===== config.mk =====
export PLATFORM = asap7
export DESIGN_NAME = view_rotator
export DESIGN_NICKNAME = d
export VERILOG_FILES = /design/src/rtl/view_pkg.sv /design/src/rtl/view_rotator_sin_cos_rom.sv /design/src/rtl/view_rotator.sv
export SDC_FILE = /design/constraint.sdc
export NUM_CORES = 1
export LEC_CHECK = 0
export ABC_CLOCK_PERIOD_IN_PS = 1600
export BUFFER_PORTS_ARGS = -buffer_cell BUFx4_ASAP7_75t_R
export CAP_MARGIN = 25
export CELL_PAD_IN_SITES_DETAIL_PLACEMENT = 2
export CELL_PAD_IN_SITES_GLOBAL_PLACEMENT = 2
export CORE_ASPECT_RATIO = 0.7
export CORE_MARGIN = 0.75
export CORE_UTILIZATION = 42
export CORNER = WC
export DETAILED_ROUTE_END_ITERATION = 8
export PLACE_DENSITY_LB_ADDON = 0.15
export SLEW_MARGIN = 10
export SYNTH_ARGS = -nofsm -noshare
export SYNTH_HDL_FRONTEND = slang
export SYNTH_HIERARCHICAL = 1
export SYNTH_MINIMUM_KEEP_SIZE = 0
export SYNTH_SLANG_ARGS = --single-unit

===== constraint.sdc =====
# times in ps, capacitances in fF
create_clock -name clk -period 1600 [get_ports clk]
set_input_delay 400 -clock clk [delete_from_list [all_inputs] [get_ports clk]]
set_output_delay 400 -clock clk [all_outputs]
set_load 0.5 [all_outputs]

===== src/rtl/view_pkg.sv =====
// Shared constants, trig table and saturation helper for the view rotation path.
// Used by view_rotator and sin_cos_rom; CAM_STEPS matches virtual_camera.
package view_pkg;

    localparam int CAM_STEPS  = 64;
    localparam int ANG_W      = 6;
    localparam int TRIG_ONE   = 128;
    localparam int TRIG_SHIFT = 7;
    localparam int PW_DEF     = 10;
    localparam int TW_DEF     = 9;

    // round(128*sin(2*pi*k/64)) for the first quadrant, k = 0..16
    function automatic int quarter_sin(input int k);
        int v;
        case (k)
            0:  v = 0;
            1:  v = 13;
            2:  v = 25;
            3:  v = 37;
            4:  v = 49;
            5:  v = 60;
            6:  v = 71;
            7:  v = 81;
            8:  v = 91;
            9:  v = 99;
            10: v = 106;
            11: v = 113;
            12: v = 118;
            13: v = 122;
            14: v = 126;
            15: v = 127;
            default: v = TRIG_ONE;
        endcase
        return v;
    endfunction

    function automatic int sin_entry(input int k);
        int m;
        int v;
        m = k % CAM_STEPS;
        if (m <= 16)      v = quarter_sin(m);
        else if (m <= 32) v = quarter_sin(32 - m);
        else if (m <= 48) v = -quarter_sin(m - 32);
        else              v = -quarter_sin(64 - m);
        return v;
    endfunction

    function automatic logic signed [31:0] sat_clip(input logic signed [31:0] v,
                                                    input int w);
        logic signed [31:0] hi;
        logic signed [31:0] lo;
        logic signed [31:0] r;
        hi = (32'sd1 <<< (w - 1)) - 32'sd1;
        lo = -(32'sd1 <<< (w - 1));
        if (v > hi)      r = hi;
        else if (v < lo) r = lo;
        else             r = v;
        return r;
    endfunction

endpackage


===== src/rtl/view_rotator_sin_cos_rom.sv =====
// 64-entry sine table with registered sin/cos read ports; cos reads the
// same table a quarter turn ahead.
module sin_cos_rom
    import view_pkg::*;
#(
    parameter int TW = TW_DEF
) (
    input  logic                    clk,
    input  logic                    en,
    input  logic [ANG_W-1:0]        angle,
    output logic signed [TW-1:0]    sin_q,
    output logic signed [TW-1:0]    cos_q
);

    logic signed [TW-1:0] rom [CAM_STEPS];
    logic [ANG_W-1:0]     cos_idx;

    generate
        for (genvar gi = 0; gi < CAM_STEPS; gi++) begin : g_rom
            assign rom[gi] = TW'(sin_entry(gi));
        end
    endgenerate

    assign cos_idx = angle + ANG_W'(CAM_STEPS / 4);

    always_ff @(posedge clk) begin
        if (en) begin
            sin_q <= rom[angle];
            cos_q <= rom[cos_idx];
        end
    end

endmodule


===== src/rtl/view_rotator.sv =====
// Rotates streamed 3D points about the y axis by a per-frame latched angle.
// Define VIEW_ROT_DEPTH_EN to also compute rotated depth on out_z.
module view_rotator
    import view_pkg::*;
#(
    parameter int PW = PW_DEF,
    parameter int TW = TW_DEF
) (
    input  logic                 clk,
    input  logic                 reset,
    input  logic [ANG_W-1:0]     camera_offset,
    input  logic                 in_valid,
    output logic                 in_ready,
    input  logic                 in_sof,
    input  logic signed [PW-1:0] in_x,
    input  logic signed [PW-1:0] in_y,
    input  logic signed [PW-1:0] in_z,
    output logic                 out_valid,
    input  logic                 out_ready,
    output logic                 out_sof,
    output logic signed [PW-1:0] out_x,
    output logic signed [PW-1:0] out_y,
    output logic signed [PW-1:0] out_z
);

    localparam int MW = PW + TW;
    localparam int SW = MW + 1;

    logic                 advance;
    logic                 accept;
    logic [ANG_W-1:0]     angle_reg;
    logic [ANG_W-1:0]     angle_sel;
    logic signed [TW-1:0] sin_q;
    logic signed [TW-1:0] cos_q;

    logic                 v1_reg, sof1_reg;
    logic signed [PW-1:0] x1_reg, y1_reg, z1_reg;
    logic                 v2_reg, sof2_reg;
    logic signed [PW-1:0] y2_reg;
    logic signed [MW-1:0] p_xc_reg, p_zs_reg;

    logic signed [SW-1:0] sum_x, shx;
    logic signed [31:0]   sat_x;

    // The whole pipeline moves in lockstep; only a held output stalls it.
    assign advance   = !(out_valid && !out_ready);
    assign in_ready  = advance;
    assign accept    = in_valid && advance;
    // A sof point already uses its own offset, not the previous frame's.
    assign angle_sel = in_sof ? camera_offset : angle_reg;

    always_ff @(posedge clk or posedge reset) begin
        if (reset)                  angle_reg <= '0;
        else if (accept && in_sof)  angle_reg <= camera_offset;
    end

    sin_cos_rom #(.TW(TW)) u_rom (
        .clk   (clk),
        .en    (accept),
        .angle (angle_sel),
        .sin_q (sin_q),
        .cos_q (cos_q)
    );

    always_ff @(posedge clk or posedge reset) begin
        if (reset) begin
            v1_reg   <= 1'b0;
            sof1_reg <= 1'b0;
            x1_reg   <= '0;
            y1_reg   <= '0;
            z1_reg   <= '0;
        end else if (advance) begin
            v1_reg <= in_valid;
            if (accept) begin
                sof1_reg <= in_sof;
                x1_reg   <= in_x;
                y1_reg   <= in_y;
                z1_reg   <= in_z;
            end
        end
    end

    always_ff @(posedge clk or posedge reset) begin
        if (reset) begin
            v2_reg   <= 1'b0;
            sof2_reg <= 1'b0;
            y2_reg   <= '0;
            p_xc_reg <= '0;
            p_zs_reg <= '0;
        end else if (advance) begin
            v2_reg <= v1_reg;
            if (v1_reg) begin
                sof2_reg <= sof1_reg;
                y2_reg   <= y1_reg;
                p_xc_reg <= MW'(x1_reg) * MW'(cos_q);
                p_zs_reg <= MW'(z1_reg) * MW'(sin_q);
            end
        end
    end

    assign sum_x = SW'(p_xc_reg) + SW'(p_zs_reg);
    assign shx   = sum_x >>> TRIG_SHIFT;
    assign sat_x = sat_clip(32'(shx), PW);

    always_ff @(posedge clk or posedge reset) begin
        if (reset) begin
            out_valid <= 1'b0;
            out_sof   <= 1'b0;
            out_x     <= '0;
            out_y     <= '0;
        end else if (advance) begin
            out_valid <= v2_reg;
            if (v2_reg) begin
                out_sof <= sof2_reg;
                out_x   <= sat_x[PW-1:0];
                out_y   <= y2_reg;
            end
        end
    end

`ifdef VIEW_ROT_DEPTH_EN
    logic signed [MW-1:0] p_zc_reg, p_xs_reg;
    logic signed [SW-1:0] sum_z, shz;
    logic signed [31:0]   sat_z;

    always_ff @(posedge clk or posedge reset) begin
        if (reset) begin
            p_zc_reg <= '0;
            p_xs_reg <= '0;
        end else if (advance && v1_reg) begin
            p_zc_reg <= MW'(z1_reg) * MW'(cos_q);
            p_xs_reg <= MW'(x1_reg) * MW'(sin_q);
        end
    end

    assign sum_z = SW'(p_zc_reg) - SW'(p_xs_reg);
    assign shz   = sum_z >>> TRIG_SHIFT;
    assign sat_z = sat_clip(32'(shz), PW);

    always_ff @(posedge clk or posedge reset) begin
        if (reset)                  out_z <= '0;
        else if (advance && v2_reg) out_z <= sat_z[PW-1:0];
    end
`else
    assign out_z = '0;
`endif

endmodule

==> results.cfg, run 1 <==
[layout]
syn2layout_area_growth_pct = 8.98
multi_input_area_um2 = 136
layout-drive-gt1-share_pct = 37.0
layout.nets = 1938
diodes = 0
regArea_um2 = 46.9
instances_no_fill = 1934
fill_cells = 3113

[placement]
gp_congestion = 0.566
hpwl_mm = 3.50
dp.cells = 1902
post-place-ws_ps = 288
port_buffers = 63

[floorplan]
start_util_pct = 42.7
die_h_um = 19.9
ios = 74
dieArea_um2 = 552
std_cell_rows = 67
core_um2 = 475
die_w_um = 27.8

[synthesis]
ys_seq_area_share_pct = 23.1
syn_area_um2 = 203
async_flop_share_pct = 85.9
yosys_warnings = 33
synth_area_leaders = DFFASRHQNx1 (21%), FAx1 (14%), AND2x2 (8.9%)
ys.flop_type = DFFASRHQNx1
ys_ff_latch = 128
synth.avg_cell_area_um2 = 0.125
synth_common_cells = INVx1 (287), AND2x2 (207), FAx1 (144)
yosysTopAreaCell = DFFASRHQNx1
syn_inst = 1628
yosysMostFrequentCell = INVx1
yosys.area.top_type_share_pct = 20.5
synth_cell_types = 50

[sta]
period_share_pct = 82.4
timing.hold.ws_ps = 77.7
timing.final.ws_setup_ps = 281
hold_viol = 0
setup_violations = 0
worst_slew_pin_slew_ps = 256
skew_ps = 9.21
rsz0062_at_grt = no
period_needed_ps = 1319
fin_tns_setup_ps = 0
final-max-slew-violation-count = 0
relSlewSlack_pct = 20.1
fmax_mhz = 758

[clocking]
clock_sinks = 128
cts-root-buf = BUFx8
clk_latency_ps = 115
cts_hold_buf = 0
cts.clk_slew.worst_paths_ps = 19
cts_buffer_depth = 2
cts_resized = 0
post-cts-setup-buffer-count = 0
cts_inserted_buffers = 17
cts_tree = done
htreeDepth = 4

[drt]
drt_iter0_drc = 302
vias_per_cell = 7.06
drcViolationCount = 0
wire_per_inst_um = 2.29
drtPass1Iterations = 6
vias = 13648
routed_wl_mm = 4.43
antenna_left = 0

[critical_path]
cp.arrival_ps = 1397
startpoint_type = flop
criticalPathCategory = flop to flop
worstPathMaxFanout = 13
cp.required_ps = 1678
endpoint_kind = flop

[status]
status = completed

[global_routing]
grt_usage_pct = 10.1
grt_pass1_wl_mm = 7.16
grt_max_degree = 58
grt_remaining_overflow = 0
grt_pass1_vias = 13367

[hold_path]
min_path_type = flop to flop

[run]
maxCapViolCount = 0
-- through the flow --
step                util (%)  area [um2]
floorplan                  -         208
global placement        44.8         213
detailed placement      44.9         213
CTS                     46.6         221
global route            46.6         221
finish                  46.6         221
-- final cells by class --
cell class              count  share of cell area [%]
repair buffers             77                    3.39
well taps                 168                    2.21
tie cells                 120                    2.37
clock inverters            13                    1.11
multi-input cells        1117                    61.3
inverters                 292                    5.84
flip-flops and latches    128                    21.2
clock buffers              19                    2.58
-- cells in the final DEF, fill, tap and decap left out, types with 10 or more instances in the layout --
master       Yosys  final
AND4x1          13     13
DFFASRHQNx1    110    110
TIEHIx1          1    110
XOR2x2          35     35
TIELOx1          1     10
AO21x1          82     82
OR2x2           30     30
MAJx2           35     35
OAI21x1         25     25
DFFHQNx1        18     18
AND3x1          28     28
OA21x2          94     94
BUFx4            0     63
AOI22x1         11     11
AO221x1         16     16
OR3x1           30     30
OA211x2         23     23
BUFx2           69     13
XNOR2x2         92     92
AND2x2         207    207
AOI211x1        11     11
AOI21x1         37     37
INVx1          287    286
NOR2x1          54     54
BUFx16f          0     16
NAND2x1         90     90
FAx1           144    144
-- routing by layer --
metal  global-route usage (%)  wire length (um)  share of wire, %  up-vias
M1                          -                 -                 -     4956
M2                       27.5              2060                47     8106
M3                       18.8              2050                46      507
M4                       1.78               255               5.8       79
M5                       1.40                60               1.4        0
M6                          0                 0                 0        0
M7                          0                 0                 0        -
-- cell families (layout without fill, tap and decap cells) --
family | Yosys count | after routing | synth area share, %
AND/OR/NAND/NOR | 472 | 472 | 20.8
buffers and inverters | 381 | 401 | 10.1
AO/OA/AOI/OAI | 333 | 333 | 18.7
adder cells (fa/ha/maj) | 179 | 179 | 16.7
XOR/XNOR | 133 | 133 | 10.6
flip-flops | 128 | 128 | 23.1
other | 2 | 120 | 0.0431
-- worst paths after layout --
kind	from	to	slack [ps]	cells past startpoint
setup / recovery	u_rom/sin_q[4]	p_zs_reg[17]	281	20
hold / removal	u_rom/sin_q[5]	u_rom/sin_q[5]	78	1
setup reg to reg	u_rom/sin_q[4]	p_zs_reg[17]	281	20
hold reg to reg	u_rom/sin_q[5]	u_rom/sin_q[5]	78	1
max in group asynchronous	reset	angle_reg[4]	1040	3
min in group asynchronous	reset	out_y[6]	344	2
-- worst max-delay path: stages, from the launching register on --
cell	delay (ps)
DFFHQNx1	85
INVx1	79
AND2x2	60
FAx1	68
INVx1	32
FAx1	71
INVx1	33
FAx1	61
INVx1	30
FAx1	130
FAx1	166
FAx1	98
MAJx2	77
OAI21x1	22
AO211x2	42
AND4x2	32
OA31x2	39
OA211x2	49
OR3x1	52
XNOR2x1	19
AO21x2	32
Power of run 1 is left out: the tool's default activity adds up to more than one toggle a clock period on the data nets, which glitch-free logic cannot reach.
==> run 2: changes to the inputs <==
ABC_CLOCK_PERIOD_IN_PS = 1065   (was 1600)
CORE_UTILIZATION = 38   (was 42)
clock period = 1065 ps   (was 1600 ps; I/O delays follow)
==> run 2 against run 1 <==
Compared with the run above: die area is 9.8% higher; largest cell class unchanged; first-iteration DRC count grew 13%; the flow now finishes with violations (setup timing); utilization fell by 1.7 points; via count up 6.1%; routed wire length up 5.5%; design area rose by 7.4%; register-to-register slack worse by 340 ps.
==> results.cfg, run 2 (synthesis results as in run 1) <==
[status]
status = finished with violations
violations = setup timing

[run]
maxCapViolCount = 0

[sta]
relSlewSlack_pct = 21.1
fmax_mhz = 894
setup_violations = 6
rsz0062_at_grt = yes
skew_ps = 11.6
timing.final.ws_setup_ps = -53.9
period_needed_ps = 1119
worst_slew_pin_slew_ps = 252
period_share_pct = 105
timing.hold.ws_ps = 83.6
final-max-slew-violation-count = 0
hold_viol = 0

[drt]
wire_per_inst_um = 2.18
antenna_left = 0
drtPass1Iterations = 4
drcViolationCount = 0
drt_iter0_drc = 341
vias = 14481
vias_per_cell = 6.74
routed_wl_mm = 4.67

[floorplan]
die_h_um = 20.8
die_w_um = 29.1
ios = 74
std_cell_rows = 71
core_um2 = 529
dieArea_um2 = 607
start_util_pct = 38.4

[clocking]
cts-root-buf = BUFx8
htreeDepth = 4
cts_inserted_buffers = 17
cts_hold_buf = 0
cts.clk_slew.worst_paths_ps = 19
clock_sinks = 128
cts_tree = done
cts_buffer_depth = 2
clk_latency_ps = 118

[critical_path]
startpoint = z1_reg[4]
worst_path_most_repeated_cell = FAx1
startpoint_type = flop
criticalPathCategory = flop to flop
worstPathMaxFanout = 4
reg2reg_depth = 21
r2r_start = z1_reg[4]
path_cells = INVx2, AND2x2, FAx1, INVx1, FAx1, INVx1, FAx1, INVx1, FAx1, FAx1, BUFx3, FAx1, BUFx2, AOI211x1, AO211x2, AND4x2, OA31x2, OA211x2, OR3x1, XNOR2x1, AO21x2
cp.arrival_ps = 1202
max_stage_delay_ps = 97
endpoint_kind = flop
cp.required_ps = 1148
slowest_stage = DFFASRHQNx1

[hold_path]
holdCritStartpoint = out_x[5]
hold_depth = 1
min_path_type = flop to flop

[global_routing]
grt_usage_pct = 9.71
grt_pass1_wl_mm = 7.57
grt_pass1_vias = 14365
grt_max_degree = 57
grt_remaining_overflow = 0

[layout]
fin_area_um2 = 238
layout-drive-gt1-share_pct = 44.7
syn2layout_area_growth_pct = 17.0
layout_common_cells = INVx1 (267), AND2x2 (198), BUFx2 (170)
layout.nets = 2141
layout_commonest_cell = INVx1
diodes = 0

[placement]
hpwl_mm = 3.84
gp_congestion = 0.562
port_buffers = 63
postPlaceCellArea_um2 = 227
post-place-ws_ps = -77.4
-- run 2: what timing repair did --
action | CTS | global route
hold endpoints to repair | 0 | 0
pin swaps | 48 | 35
gates resized for setup | 23 | 10
setup endpoints to repair | 11 | 13
setup buffers | 23 | 10
-- run 2: routing by layer --
layer	routed length, um	GRT usage, %
M2	2200	25.6
M3	2170	18.3
M4	236	1.87
M5	68	1.67
M6	0	0
M7	0	0
-- run 2: layout make-up --
class                           instances  area (um2)
Clock inverter                         12        1.62
Tie cell                              120        5.25
Fill cell                            3452         291
Sequential cell                       128        46.9
Timing Repair Buffer                  280        23.3
Multi-Input combinational cell       1117         136
Clock buffer                           20        5.79
Inverter                              292        13.2
Tap cell                              178        5.19
-- run 2: stage by stage --
| stage | TNS [ps] | instances | utilization (%) |
|---|---|---|---|
| final | -143 | 2147 | 44.9 |
| after floorplan | -142 | 1746 | - |
| after CTS | -141 | 2139 | 44.7 |
| after global placement | -198 | 2084 | 42.9 |
| after detailed placement | -357 | 2084 | 42.9 |
| after global routing | -688 | 2147 | 44.9 |
-- run 2: worst paths after layout --
path	endpoint	slack [ps]
max	p_zs_reg[17]	-54
min	out_x[5]	84
max reg2reg	p_zs_reg[17]	-54
min reg2reg	out_x[5]	84
max in group asynchronous	z1_reg[2]	636
min in group asynchronous	out_y[0]	210
-- run 2: critical path, delay by kind of cell, from the launching register on --
| kind | cells | cell delay (ps) |
|---|---|---|
| adder cells (fa/ha/maj) | 6 | 421 |
| AO/OA/AOI/OAI | 5 | 209 |
| buffers and inverters | 6 | 204 |
| AND/OR/NAND/NOR | 3 | 119 |
| flip-flops | 1 | 97 |
| XOR/XNOR | 1 | 33 |
Power of run 2 is left out for the same reason.
==> run 3: changes to the inputs <==
CORE_MARGIN = default   (was 0.75)
GPL_TIMING_DRIVEN = 0   (was default)
==> run 3 against run 2 <==
Compared with the run above: the flow still finishes with violations (setup timing); routed wire length increased by 15%; sequential share of layout area decreased by 0.65 points; via count increased by 4.6%; die area increased by 4.2%; design area increased by 3.4%; fmax decreased by 2.3%; highest routed layer unchanged.
==> results.cfg, run 3 (synthesis results as in run 1) <==
[critical_path]
path_cells = INVx2, BUFx6f, AND2x4, FAx1, INVx1, FAx1, INVx1, FAx1, INVx1, FAx1, FAx1, BUFx3, FAx1, MAJx2, OAI21x1, AO211x2, AND4x2, OA31x2, OA211x2, OR3x1, XNOR2x1, AO21x2
worst_path_most_repeated_cell = FAx1
crit_buf_inv = 6
startpoint = u_rom/sin_q[5]
criticalPathCategory = flop to flop
max_stage_delay_ps = 113
r2r_start = u_rom/sin_q[5]
endpoint_kind = flop
slowest_stage = FAx1
startpoint_type = flop
cp.arrival_ps = 1228
critPathTopFamily = adder cells
cp.required_ps = 1148
worstPathMaxFanout = 5

[sta]
final-max-slew-violation-count = 0
relSlewSlack_pct = 39.7
fmax_mhz = 873
period_share_pct = 108
skew_ps = 11.3
setup_violations = 8
hold_viol = 0
rsz0062_at_grt = yes
timing.hold.ws_ps = 82.9
worst_slew_pin_slew_ps = 193
timing.final.ws_setup_ps = -80.1
period_needed_ps = 1145

[run]
maxCapViolCount = 0

[placement]
hpwl_mm = 4.10
dp.cells = 1990
gp_congestion = 0.589
port_buffers = 63
post-place-ws_ps = -212

[layout]
layout_commonest_cell = INVx1
utilization_pct = 46.4
syn2layout_area_growth_pct = 21.0
layout.nets = 2184
instances_no_fill = 2190
layout_common_cells = INVx1 (248), AND2x2 (186), BUFx2 (179)
diodes = 0
layout-drive-gt1-share_pct = 46.8

[floorplan]
start_util_pct = 38.4
die_w_um = 29.6
die_h_um = 21.3
core_um2 = 529
ios = 74
std_cell_rows = 71
dieArea_um2 = 632

[drt]
drt_iter0_drc = 292
routed_wl_mm = 5.36
drtPass1Iterations = 4
vias_per_cell = 6.92
vias = 15148
wire_per_inst_um = 2.45
drcViolationCount = 0
antenna_left = 0

[hold_path]
min_path_type = flop to flop
holdCritStartpoint = out_x[5]

[clocking]
cts_tree = done
cts-root-buf = BUFx8
clock_sinks = 128
cts_inserted_buffers = 17
htreeDepth = 4
clk_latency_ps = 118
cts_buffer_depth = 2
cts.clk_slew.worst_paths_ps = 20

[global_routing]
grt_pass1_vias = 14741
grt_pass1_wl_mm = 8.30
grt_usage_pct = 10.6
grt_remaining_overflow = 0
grt_max_degree = 33

[status]
status = finished with violations
violations = setup timing
==> run 3: routing by layer <==
| layer | GRT usage, % | routed length, um | part of all wire, % | up-vias |
|---|---|---|---|---|
| M2 | 26.8 | 2320 | 43 | 8963 |
| M3 | 20.5 | 2550 | 48 | 654 |
| M1 | - | - | - | 5454 |
| M7 | 0 | 0 | 0 | - |
| M5 | 1.41 | 63 | 1.2 | 0 |
| M4 | 2.90 | 422 | 7.9 | 77 |
| M6 | 0 | 0 | 0 | 0 |
==> run 3: stage by stage <==
step	instance area, um2	setup TNS [ps]
2_1_floorplan	209	-142
3_3_place_gp	221	-1113
3_5_place_dp	222	-1207
4_1_cts	243	-252
5_1_grt	246	-731
6_report	246	-233
==> run 3: final cells by class <==
class                      count  area [um2]
tie                          120        5.25
buffer                        87        8.68
clock inverter                14        2.32
tap                          178        5.19
fill                        3534         283
inverter                     292        13.6
multi-input combinational   1117         137
sequential                   128        46.9
timing repair buffer         236        21.0
clock buffer                  18        5.51
==> run 3: worst paths after layout <==
| path | depth (start not counted) | slack, ps | to |
|---|---|---|---|
| worst max-delay path | 22 | -80 | p_zs_reg[17] |
| worst min-delay path | 1 | 83 | out_x[5] |
| worst max register to register | 22 | -80 | p_zs_reg[17] |
| worst min register to register | 1 | 83 | out_x[5] |
| max in group asynchronous | 4 | 724 | z1_reg[7] |
| min in group asynchronous | 2 | 176 | out_y[1] |
==> run 3: repair_timing <==
action	in CTS	in global routing
gates cloned	2	0
setup buffers	147	24
resized for setup	79	27
pin swaps	74	63
hold buffers	0	0
endpoints found under the hold margin	0	0
endpoints found under the setup margin	13	13
Power of run 3 is left out for the same reason.
